`config.mk`:
```
export PLATFORM = asap7
export DESIGN_NAME = pipe_stage_skid_flat
export DESIGN_NICKNAME = d
export VERILOG_FILES = /design/src/rtl/pipe_stage_skid_if.sv /design/src/rtl/pipe_stage_skid.sv /design/src/flat_wrapper.sv
export SDC_FILE = /design/constraint.sdc
export NUM_CORES = 1
export LEC_CHECK = 0
export ABC_AREA = 1
export BUFFER_PORTS_ARGS = -buffer_cell BUFx2_ASAP7_75t_R
export CORE_MARGIN = 1
export CORE_UTILIZATION = 40
export CORNER = TC
export DETAILED_ROUTE_END_ITERATION = 10
export GPL_ROUTABILITY_DRIVEN = 0
export SYNTH_ARGS = -nofsm -noshare
export SYNTH_HDL_FRONTEND = slang
export SYNTH_SLANG_ARGS = --single-unit
export TNS_END_PERCENT = 5
```
`constraint.sdc`:
```
# times in ps, capacitances in fF
create_clock -name CLK -period 248 [get_ports CLK]
set_input_delay 12.4 -clock CLK [delete_from_list [all_inputs] [get_ports CLK]]
set_output_delay 12.4 -clock CLK [all_outputs]
set_load 2 [all_outputs]
```
`src/rtl/pipe_stage_skid_if.sv`:
```
// Valid/ready handshake bundle for one pipeline stage: upstream side (in_*)
// and downstream side (out_*) grouped so stages can be chained by interface.
interface pipe_stage_skid_if #(
  parameter int DATA_W = 32
);
  logic              in_valid;
  logic [DATA_W-1:0] in_data;
  logic              in_ready;
  logic              out_valid;
  logic [DATA_W-1:0] out_data;
  logic              out_ready;

  // The stage itself is the slave; whoever drives the words and the
  // downstream ready is the master.
  modport slave (
    input  in_valid, in_data, out_ready,
    output in_ready, out_valid, out_data
  );

  modport master (
    output in_valid, in_data, out_ready,
    input  in_ready, out_valid, out_data
  );
endinterface

```
`src/rtl/pipe_stage_skid.sv`:
```
// Generic pipeline stage register with a 2-entry skid buffer, freeze, flush with
// selective field clearing, occupancy report and a saturating stall counter.
module pipe_stage_skid #(
  parameter int                DATA_W   = 32,
  parameter logic [DATA_W-1:0] CLR_MASK = '0,
  parameter int                CNT_W    = 16
) (
  input  logic             CLK,
  input  logic             RST,
  input  logic             en,
  input  logic             flush,
  pipe_stage_skid_if.slave bus,
  output logic [1:0]       occupancy,
  output logic [CNT_W-1:0] stall_cnt
);

  logic              main_v;
  logic              skid_v;
  logic [DATA_W-1:0] main_d;
  logic [DATA_W-1:0] skid_d;
  logic              in_fire;
  logic              out_fire;

  // Ready comes only from en and the skid flag, so upstream never sees a
  // combinational path from downstream ready.
  assign bus.in_ready  = en & ~skid_v;
  assign bus.out_valid = en & main_v;
  assign bus.out_data  = main_d;

  assign in_fire   = bus.in_valid & bus.in_ready;
  assign out_fire  = bus.out_valid & bus.out_ready;
  assign occupancy = {1'b0, main_v} + {1'b0, skid_v};

  // NOTE: state registers use non-blocking assignments so every branch reads
  // the pre-edge values of main_d/skid_d, e.g. the skid-to-main shift.
  always_ff @(posedge CLK) begin
    if (RST) begin
      main_v <= 1'b0;
      skid_v <= 1'b0;
      main_d <= '0;
      skid_d <= '0;
    end else if (flush) begin
      main_v <= 1'b0;
      skid_v <= 1'b0;
      main_d <= main_d & ~CLR_MASK;
      skid_d <= skid_d & ~CLR_MASK;
    end else if (en) begin
      case ({main_v, skid_v})
        2'b00: begin
          if (in_fire) begin
            main_v <= 1'b1;
            main_d <= bus.in_data;
          end
        end
        2'b10: begin
          if (out_fire && in_fire) begin
            main_d <= bus.in_data;
          end else if (out_fire) begin
            main_v <= 1'b0;
            main_d <= main_d & ~CLR_MASK;
          end else if (in_fire) begin
            skid_v <= 1'b1;
            skid_d <= bus.in_data;
          end
        end
        2'b11: begin
          // in_ready is low here, so nothing can arrive while the skid drains.
          if (out_fire) begin
            main_d <= skid_d;
            skid_v <= 1'b0;
          end
        end
        default: begin
        end
      endcase
    end
  end

  // Counts cycles a valid word was held back by downstream; flush does not
  // stop it, and it sticks at all-ones instead of wrapping.
  always_ff @(posedge CLK) begin
    if (RST) begin
      stall_cnt <= '0;
    end else if (en && main_v && !bus.out_ready && (stall_cnt != '1)) begin
      stall_cnt <= stall_cnt + 1'b1;
    end
  end

endmodule

```
`src/flat_wrapper.sv`:
```
// flat-port wrapper written by rule: the top's interface ports become plain ports
module pipe_stage_skid_flat 
#(
  parameter int                DATA_W   = 32,
  parameter logic [DATA_W-1:0] CLR_MASK = '0,
  parameter int                CNT_W    = 16
)
  (CLK, RST, en, flush, occupancy, stall_cnt, bus_in_valid, bus_in_data, bus_out_ready, bus_in_ready, bus_out_valid, bus_out_data);
  pipe_stage_skid_if #(.DATA_W(DATA_W)) bus_i ();
  input  logic CLK;
  input  logic RST;
  input  logic en;
  input  logic flush;
  output logic [1:0] occupancy;
  output logic [CNT_W-1:0] stall_cnt;
  input wire logic [$bits(bus_i.in_valid)-1:0] bus_in_valid;
  input wire logic [$bits(bus_i.in_data)-1:0] bus_in_data;
  input wire logic [$bits(bus_i.out_ready)-1:0] bus_out_ready;
  output wire logic [$bits(bus_i.in_ready)-1:0] bus_in_ready;
  output wire logic [$bits(bus_i.out_valid)-1:0] bus_out_valid;
  output wire logic [$bits(bus_i.out_data)-1:0] bus_out_data;
  assign bus_i.in_valid = bus_in_valid;
  assign bus_i.in_data = bus_in_data;
  assign bus_i.out_ready = bus_out_ready;
  assign bus_in_ready = bus_i.in_ready;
  assign bus_out_valid = bus_i.out_valid;
  assign bus_out_data = bus_i.out_data;
  pipe_stage_skid #(.DATA_W(DATA_W), .CLR_MASK(CLR_MASK), .CNT_W(CNT_W)) u_core (.CLK(CLK), .RST(RST), .en(en), .flush(flush), .bus(bus_i), .occupancy(occupancy), .stall_cnt(stall_cnt));
endmodule
```
### Word level (Yosys, flattened, before mapping)

Cells that the tools add are included.

* memory bits (writable): 0
* bits in registers: 82
* bits of input ports: 38
* memories: 0
* bits in latches: 0
* ROM bits: 0

* shifts and indexed selects: 0
* muxes and demuxes: 11
* add/sub/neg operators: 2
* div/mod/pow operators: 0
* order comparisons: 0
* equal/unequal tests: 10
* reduce and logical (&&, ||, !) cells: 14
* bitwise logic cells: 8
* $mul: 0

Operators with widths (number)
* 2-to-1 mux 32 bit: 3
* case mux 32 bit (3 select lines): 1
* AND reduction 6 bit: 3
* adder 16 x 1 -> 16 bit, second input constant: 1
* != test 16 bit, second input constant: 1
* != test 2 x 1 -> 1 bit, second input constant: 5
* 2-to-1 mux 1 bit: 5
* AND reduction 5 bit: 1
* AND 1 bit: 4
* equality test 2 bit, second input constant: 2
* logical AND 1 bit: 4
* != test 2 bit, second input constant: 2
* NOT 1 bit: 4
* case mux 1 bit (2 select lines): 2
* nonzero test 2 bit: 2
* nonzero test 3 bit: 1
* adder 1 x 1 -> 2 bit: 1
* zero test 2 bit: 1
* OR reduction 2 bit: 1
* zero test 1 bit: 1

### Logic depth before layout (Yosys ltp)

Gate-level depths: netlist (run 1).

* depth after elaboration: 7
* mapped depth: 9

### Worst setup path after synthesis (run 1)

OpenSTA, ideal clock, no wires.

* kind: register to register
* start point: register u_core.stall_cnt[0]
* end point: register u_core.stall_cnt[8]
* clock period less this slack: 264.3 ps
* setup slack: -16.3 ps
* stages on the path, launching flop included: 8
* arrival time: 245.2 ps
* required time: 228.9 ps
* buffers on the path: 1
* cells stage by stage: DFFHQNx1 -> NOR2x2 -> NAND2x2 -> NOR2x2 -> AOI21x1 -> BUFx6f -> AND2x2 -> OA21x2

* longest elaborated chain between the ends: 2
* elaborated cells between the ends (all ways): 3

RTL lines
* start: declaration: line pipe_stage_skid.sv:14 `output logic [CNT_W-1:0] stall_cnt`
* start signal: assignment: line pipe_stage_skid.sv:85 `stall_cnt <= stall_cnt + 1'b1;`
* parallel branches: the longest is 2 deep, another holds adder 16 x 1 -> 16 bit

Parallel ways; which one is timed is not known.
A chain may end at the register's enable or synchronous reset.

### Worst setup path in the final report (run 1)

* start point: register u_core.main_v
* end point: register u_core.main_d[18], in the netlist u_core.bus.out_data[18]

* longest elaborated chain between the ends: 5
* elaborated cells between the ends (all ways): 12

RTL lines
* start: declaration: line pipe_stage_skid.sv:17 `logic main_v;`
* start signal: assignment: line pipe_stage_skid.sv:38 `main_v <= 1'b0;`
* start signal: assignment: line pipe_stage_skid.sv:43 `main_v <= 1'b0;`
* start signal: assignment: line pipe_stage_skid.sv:51 `main_v <= 1'b1;`
* AND 1 bit: line pipe_stage_skid.sv:27 `assign bus.out_valid = en & main_v;`
* AND 1 bit: line pipe_stage_skid.sv:31 `assign out_fire = bus.out_valid & bus.out_ready;`
* logical AND 1 bit: line pipe_stage_skid.sv:56 `if (out_fire && in_fire) begin`
* != test 2 x 1 -> 1 bit (no line)
* AND reduction 6 bit (no line)
* end signal: assignment: line pipe_stage_skid.sv:52 `main_d <= bus.in_data;`
* end signal: assignment: line pipe_stage_skid.sv:57 `main_d <= bus.in_data;`
* end signal: assignment: line pipe_stage_skid.sv:60 `main_d <= main_d & ~CLR_MASK;`
* end: declaration: line pipe_stage_skid.sv:19 `logic [DATA_W-1:0] main_d;`

Several ways; a longest one is shown, not always the timed one.

==> flow_summary.json, run 1 <==
{
  "comb_power_share_pct": 14.1,
  "grt_overflow": 0,
  "ys_seq_area_share_pct": 39.0,
  "drt_pass1_iterations": 4,
  "whs_ps": 3.91,
  "dpl-instance-area_sq_um": 71.7,
  "die_y_um": 14.4,
  "yosys_warnings": 1,
  "violations": "negative setup slack",
  "worst_slew_pin_slew_ps": 180,
  "antenna_left": 0,
  "clock-sinks": 82,
  "power.internal_mw": 0.586,
  "startpoint_type": "flip-flop",
  "p_seq_share_pct": 51.7,
  "start_util_pct": 41.0,
  "post-place-ws_ps": -2.98,
  "finalCriticalPeriod_ps": 254,
  "synth.distinct_cells": 26,
  "fin_skew_ps": 4.16,
  "cap_viol_max_count": 0,
  "drt_iter0_markers": 74,
  "avgViaCountPerCell": 5.95,
  "cts_root_buf": "BUFx4",
  "syn_nets": 532,
  "synth-seq-cells": 82,
  "dr_wl_m3_um": 545,
  "syn_to_final_growth_pct": 30.1,
  "fmax_mhz": 3940,
  "wl_m2_um": 501,
  "grt_max_degree": 44,
  "rsz0062_at_grt": "true",
  "die_area_sq_um": 207,
  "cts_tree": "done",
  "insertedDiodeCount": 0,
  "fin_nets": 716,
  "drive_gt1_share_pct": 45.5,
  "end_kind": "flip-flop",
  "htree_levels": 3,
  "fin_crit_sh_pct": 102,
  "finalSetupTns_ps": -84.8,
  "wl_m4_um": 93,
  "max-slew-margin-rel_pct": 43.7,
  "drc": 0,
  "rows": 45,
  "synth.avg_cell_area_sq_um": 0.124,
  "peakVddDrop_v": 0.00335,
  "final_cell_mix": "BUFx2 (168), NOR2x1 (87), DFFHQNx1 (82)",
  "hold_viol": 0,
  "fin_util_pct": 53.3,
  "fin_ws_ps": -5.69,
  "slew_viol_final": 0,
  "place_inst": 679,
  "critPathKind": "flip-flop to flip-flop",
  "wl_per_cell_um": 1.54,
  "finalWirelength_mm": 1.19,
  "core_sq_um": 150,
  "dp.final_hpwl_um": 839,
  "clkPwrFrac_pct": 34.2,
  "clk_latency_ps": 65,
  "switching_power_mw": 0.195,
  "grt_pass1_wl_mm": 2.03,
  "grt_pass1_vias": 4619,
  "numPortBuffers": 89,
  "postCtsSetupBuffers": 0,
  "status": "complete, but fails checks",
  "hold_path.class": "primary input to flip-flop",
  "final_area_sq_um": 79.8,
  "syn_inst": 494,
  "crit_fanout": 31,
  "numCtsBuffers": 9,
  "power_mw": 0.781,
  "crit_arrival_ps": 306,
  "die_w_um": 14.4,
  "clkTransAtPathRegs_ps": 26,
  "grtUsageTotal_pct": 7.38,
  "setup_violations": 37,
  "swShare_pct": 25.0,
  "leakagePower_nw": 77.1,
  "cts_max_path_buffers": 2,
  "via_count": 4600,
  "layout_commonest_cell": "BUFx2",
  "ios": 90,
  "final_cells": 773,
  "p_per_area_nw_per_um2": 9780,
  "synth_area_sq_um": 61.3,
  "required_ps": 300
}
==> registers in the layout, indices dropped and copies added (netlist names) <==
signal	count
u_core.bus.out_data	32
u_core.main_v	1
u_core.skid_d	32
u_core.skid_v	1
u_core.stall_cnt	16
==> repair_timing <==
item                                    in CTS  in global routing
hold buffers                                71                  7
cloned                                       0                  0
endpoints found under the hold margin       66                  7
pin swaps                                    0                  5
resized for setup                            0                  9
endpoints found under the setup margin      36                 69
==> power groups by stage <==
stage                     Clock, mW  Combinational, mW  Sequential (mW)
after global placement            0             0.0884            0.420
after CTS                     0.273              0.108            0.403
final                         0.267              0.110            0.403
after floorplan                   0             0.0633            0.420
after global routing          0.284              0.116            0.404
after detailed placement          0             0.0888            0.420
==> cell families after synthesis <==
kind of cell,after synthesis,share of synthesized area (%)
DFF,82,39.0
buffers and inverters,89,8.53
and+or+nand+nor,161,24.3
xor gates and xnor gates,2,0.523
AOI/OAI and AO/OA,160,27.6
==> metal layers <==
layer | track usage [%] | part of all wire (%)
M7 | 0 | 0
M6 | 0 | 0
M5 | 3.00 | 4.2
M4 | 2.39 | 7.8
M3 | 14.0 | 46
M2 | 16.7 | 42
==> worst max-delay path, cell delays in order (launching register included) <==
cell      delay [ps]
DFFHQNx1          72
INVx1             17
OA211x2           41
NOR2x1            17
NAND2x2           19
BUFx12f           29
AND2x2            27
NOR2x1            11
==> layout make-up <==
cell class	count	area, sq um
multi-input combinational	323	32.5
timing repair buffer	203	16.3
clock inverter	3	0.219
clock buffer	13	1.66
inverter	59	2.64
fill	833	69.8
tap	90	2.62
sequential	82	23.9
==> path summary, 6_finish.rpt <==
kind / start / end / slack [ps] / cells after the start
max reg2reg: u_core.main_v / u_core.bus.out_data[18] / -6 / 7
min: bus_in_data[2] / u_core.skid_d[2] / 4 / 4
min reg2reg: u_core.stall_cnt[15] / u_core.stall_cnt[15] / 53 / 1
max: u_core.main_v / u_core.bus.out_data[18] / -6 / 7
==> cells in the mapped netlist, drive strengths merged <==
cell    number  area share (%)
OR3          1            0.14
NAND2       15             2.4
NAND3        3            0.78
NOR3         1            0.26
NOR2        92              14
OR5          1            0.19
BUF         30             4.3
OR2          1            0.14
AO21        41             5.8
INV         59             4.3
AOI21       46             8.7
DFFHQN      82              39
AND3         7             1.0
OAI21       36             6.8
OA21        36             6.0
XOR2         2            0.52
OA211        1            0.19
AND2        40             5.9
No activity file was read; power rests on OpenSTA's default activity.
==> run 2, diff against run 1 <==
--- a/config.mk
+++ b/config.mk
@@ -7,6 +7,7 @@
 export LEC_CHECK = 0
 export ABC_AREA = 1
 export BUFFER_PORTS_ARGS = -buffer_cell BUFx2_ASAP7_75t_R
+export CORE_ASPECT_RATIO = 0.9
 export CORE_MARGIN = 1
 export CORE_UTILIZATION = 40
 export CORNER = TC
==> run 2 against run 1 <==
Combinational power grew 4%. Power grew 2.7%. Sequential power is essentially flat. Register-to-register slack gained 3 ps. Clock skew down 0.42 ps. First-iteration DRC count is 14% higher. Setup slack improved by 3.4 ps. Clock-buffer cell count decreased by 1. Final cell count is 1.2% higher. The flow still finishes with violations (negative setup slack).
==> flow_summary.json, run 2 (synthesis results as in run 1) <==
{
  "status": "complete, but fails checks",
  "violations": "negative setup slack",
  "cts_tree": "done",
  "grt_pass1_wl_mm": 2.00,
  "layout_commonest_cell": "BUFx2",
  "wl_m2_um": 509,
  "rsz0062_at_grt": "true",
  "dr_wl_m3_um": 538,
  "hold_path.class": "primary input to flip-flop",
  "finalWirelength_mm": 1.19,
  "insertedDiodeCount": 0,
  "core_sq_um": 151,
  "avgViaCountPerCell": 5.93,
  "post-place-ws_ps": -4.81,
  "drive_gt1_share_pct": 46.7,
  "end_kind": "flip-flop",
  "wl_per_cell_um": 1.53,
  "grt_max_degree": 44,
  "via_count": 4635,
  "numCtsBuffers": 9,
  "worst_slew_pin_slew_ps": 108,
  "die_area_sq_um": 207,
  "critPathKind": "flip-flop to flip-flop",
  "drc": 0,
  "cap_viol_max_count": 0,
  "clock-sinks": 82,
  "clk_latency_ps": 65,
  "fin_skew_ps": 3.74,
  "drt_iter0_markers": 84,
  "p_per_area_nw_per_um2": 9850,
  "wl_m4_um": 108,
  "hold_viol": 0,
  "syn_to_final_growth_pct": 32.7,
  "drt_pass1_iterations": 2,
  "fin_ws_ps": -2.32,
  "fin_nets": 729,
  "grt_overflow": 0,
  "required_ps": 300,
  "fillers": 848,
  "power_mw": 0.801,
  "numPortBuffers": 89,
  "grtUsageTotal_pct": 7.29,
  "final_area_sq_um": 81.4,
  "fin_util_pct": 53.9,
  "peakVddDrop_v": 0.00332,
  "leakagePower_nw": 80.1,
  "final_cell_mix": "BUFx2 (179), NOR2x1 (88), DFFHQNx1 (82)",
  "antenna_left": 0,
  "start_util_pct": 40.6,
  "rows": 43,
  "htree_levels": 3,
  "setup_violations": 16,
  "startpoint_type": "flip-flop",
  "die_y_um": 13.7,
  "fmax_mhz": 3990,
  "dp.final_hpwl_um": 830,
  "dpl-instance-area_sq_um": 71.4,
  "multi_input_area_sq_um": 32.5,
  "max-slew-margin-rel_pct": 66.1,
  "crit_fanout": 14,
  "finalCriticalPeriod_ps": 250,
  "crit_arrival_ps": 303,
  "fin_crit_sh_pct": 101,
  "cts_root_buf": "BUFx4",
  "ff_latch_area_sq_um": 23.9,
  "ios": 90,
  "cts_max_path_buffers": 2,
  "whs_ps": 3.04,
  "r2r_slack_ps": -2,
  "clkTransAtPathRegs_ps": 26,
  "grt_pass1_vias": 4534,
  "slew_viol_final": 0,
  "die_w_um": 15.1
}
## run 2: through the flow
| stage | TNS (ps) | std cells |
|---|---|---|
| after floorplan | -312 | 494 |
| after CTS | -12.3 | 763 |
| after detailed placement | -94.1 | 671 |
| after global routing | -275 | 782 |
| final | -11.5 | 782 |
| after global placement | 0 | 671 |
## run 2: worst max-delay path, cell delays in order, from the launching register on
cell and delay (ps):
DFFHQNx1 71, INVx1 17, OA211x2 41, NOR2x1 17, NAND2x2 22, BUFx6f 30, AND2x2 24, NOR2x1 10
## run 2: repair_timing
| item | in CTS | in global routing |
|---|---|---|
| setup buffers | 1 | 4 |
| pin swaps | 0 | 6 |
| endpoints found under the setup margin | 40 | 67 |
| gates resized for setup | 0 | 12 |
| hold endpoints to repair | 66 | 16 |
| hold buffers | 75 | 15 |
## run 2: report_power, final
group,internal (mW),total (mW),switching [mW]
logic,0.0610,0.114,0.0534
registers,0.399,0.403,0.00436
clock network,0.138,0.284,0.146
## run 2: area by class of cell
class	count	share of cell area, %
flip-flops and latches	82	29.4
repair buffers	216	21.8
clock buffers	12	2.06
clock inverters	4	0.430
well taps	86	3.08
multi-input cells	323	40.0
inverters	59	3.28
## run 2: metal layers
metal	vias up	GRT usage, %	part of all wire, %
M5	0	2.06	3.0
M7	-	0	0
M3	193	13.9	45
M2	2430	16.2	43
M1	1966	-	-
M4	46	3.59	9.1
M6	0	0	0
## run 2: worst paths after layout
check                            to  cells after the start            startpoint
max reg2reg  u_core.bus.out_data[0]                      7         u_core.main_v
min reg2reg    u_core.stall_cnt[15]                      1  u_core.stall_cnt[15]
max          u_core.bus.out_data[0]                      7         u_core.main_v
min            u_core.stall_cnt[15]                      3                   RST
==> run 3, diff against run 2 <==
--- a/config.mk
+++ b/config.mk
@@ -9,10 +9,11 @@
 export BUFFER_PORTS_ARGS = -buffer_cell BUFx2_ASAP7_75t_R
 export CORE_ASPECT_RATIO = 0.9
 export CORE_MARGIN = 1
-export CORE_UTILIZATION = 40
+export CORE_UTILIZATION = 51
 export CORNER = TC
 export DETAILED_ROUTE_END_ITERATION = 10
 export GPL_ROUTABILITY_DRIVEN = 0
+export PLACE_DENSITY = 0.78
 export SYNTH_ARGS = -nofsm -noshare
 export SYNTH_HDL_FRONTEND = slang
 export SYNTH_SLANG_ARGS = --single-unit
==> run 3 against run 2 <==
The flow still finishes with violations (negative setup slack). Clock power down 15%. First-iteration DRC count down 39%. Sequential share of layout area up 0.23 points. Via count down 0.60%.
==> flow_summary.json, run 3 (synthesis results as in run 1) <==
{
  "drive_gt1_share_pct": 46.3,
  "whs_ps": 3.76,
  "final_area_sq_um": 80.7,
  "end_kind": "flip-flop",
  "numPortBuffers": 89,
  "clk_latency_ps": 64,
  "peakVddDrop_v": 0.00245,
  "hold_path.class": "primary input to flip-flop",
  "rsz0062_at_grt": "true",
  "crit_arrival_ps": 305,
  "cts_max_path_buffers": 2,
  "rows": 38,
  "leakagePower_nw": 81.8,
  "startpoint_type": "flip-flop",
  "slew_viol_final": 0,
  "drt_iter0_markers": 51,
  "grt_max_degree": 44,
  "worst_slew_pin_slew_ps": 92.7,
  "layout_commonest_cell": "BUFx2",
  "dpl-instance-area_sq_um": 71.7,
  "start_util_pct": 52.0,
  "max_stage_delay_ps": 74,
  "htree_levels": 3,
  "place_inst": 666,
  "fin_util_pct": 68.4,
  "finalSetupTns_ps": -108,
  "antenna_left": 0,
  "crit_fanout": 26,
  "status": "complete, but fails checks",
  "die_w_um": 13.6,
  "cp_num_buf_inv": 3,
  "ios": 90,
  "final_cells": 763,
  "core_sq_um": 118,
  "grtUsageTotal_pct": 8.88,
  "cap_viol_max_count": 0,
  "wl_per_cell_um": 1.54,
  "grt_pass1_wl_mm": 1.96,
  "dp.final_hpwl_um": 810,
  "grt_pass1_vias": 4510,
  "wl_m2_um": 466,
  "cts_tree": "done",
  "hold_viol": 0,
  "avgViaCountPerCell": 6.04,
  "cp_top_family": "flip-flops",
  "setup_violations": 51,
  "post-place-ws_ps": -6.74,
  "fin_nets": 720,
  "fin_crit_sh_pct": 102,
  "power_mw": 0.752,
  "clkTransAtPathRegs_ps": 25,
  "fin_ws_ps": -5.18,
  "p_per_area_nw_per_um2": 9320,
  "finalWirelength_mm": 1.18,
  "wl_m4_um": 105,
  "critPathKind": "flip-flop to flip-flop",
  "fmax_mhz": 3950,
  "cpMaxStageDelayCell": "DFFHQNx1",
  "die_area_sq_um": 168,
  "clock-sinks": 82,
  "final_cell_mix": "BUFx2 (164), NOR2x1 (86), DFFHQNx1 (82)",
  "finalCriticalPeriod_ps": 253,
  "syn_to_final_growth_pct": 31.6,
  "required_ps": 299,
  "dr_wl_m3_um": 556,
  "fillers": 606,
  "max-slew-margin-rel_pct": 71.0,
  "die_y_um": 12.4,
  "grt_overflow": 0,
  "violations": "negative setup slack",
  "fin_skew_ps": 4.19,
  "via_count": 4607,
  "drt_pass1_iterations": 4,
  "drc": 0,
  "path_cells": "BUFx3 > AOI21x1 > INVx1 > OA21x2 > NAND2x2 > BUFx12f > AND2x2 > NOR2x1",
  "cts_root_buf": "BUFx4",
  "insertedDiodeCount": 0,
  "numCtsBuffers": 9
}
run 3: power breakdown:
group	total, mW	switching [mW]	internal, mW
Combinational	0.109	0.0521	0.0567
Sequential	0.403	0.00437	0.399
Clock	0.240	0.130	0.110
run 3: cell type report:
type	count	area, sq um	share of cell area, %
Clock buffer	15	1.57	1.95
Inverter	59	2.70	3.34
Timing Repair Buffer	207	17.7	21.9
Multi-Input combinational cell	323	32.6	40.4
Sequential cell	82	23.9	29.6
Tap cell	76	2.22	2.75
Clock inverter	1	0.0729	0.0903
run 3: timing repair:
| item | in CTS | in global routing |
|---|---|---|
| hold endpoints to repair | 66 | 2 |
| resized for setup | 4 | 12 |
| endpoints found under the setup margin | 33 | 62 |
| setup buffers | 3 | 4 |
| pin swaps | 1 | 4 |
| hold buffers | 70 | 2 |
| cloned | 0 | 2 |
run 3: path summary, 6_finish.rpt:
path | cells after the start | to | slack, ps | start
setup reg to reg | 8 | u_core.bus.out_data[25] | -5 | u_core.skid_v
setup / recovery | 8 | u_core.bus.out_data[25] | -5 | u_core.skid_v
hold reg to reg | 2 | u_core.bus.out_data[26] | 68 | u_core.bus.out_data[26]
hold / removal | 4 | u_core.skid_d[7] | 4 | bus_in_data[7]
run 3: worst min-delay path, delay by kind of cell:
family	cells	cell delay, ps
compound gates	1	22
buf+inv	3	51
run 3: routing by layer:
| layer | GRT usage, % | part of all wire (%) |
|---|---|---|
| M5 | 3.26 | 4.2 |
| M2 | 19.2 | 40 |
| M3 | 17.6 | 47 |
| M7 | 0 | 0 |
| M4 | 3.53 | 8.9 |
| M6 | 0 | 0 |
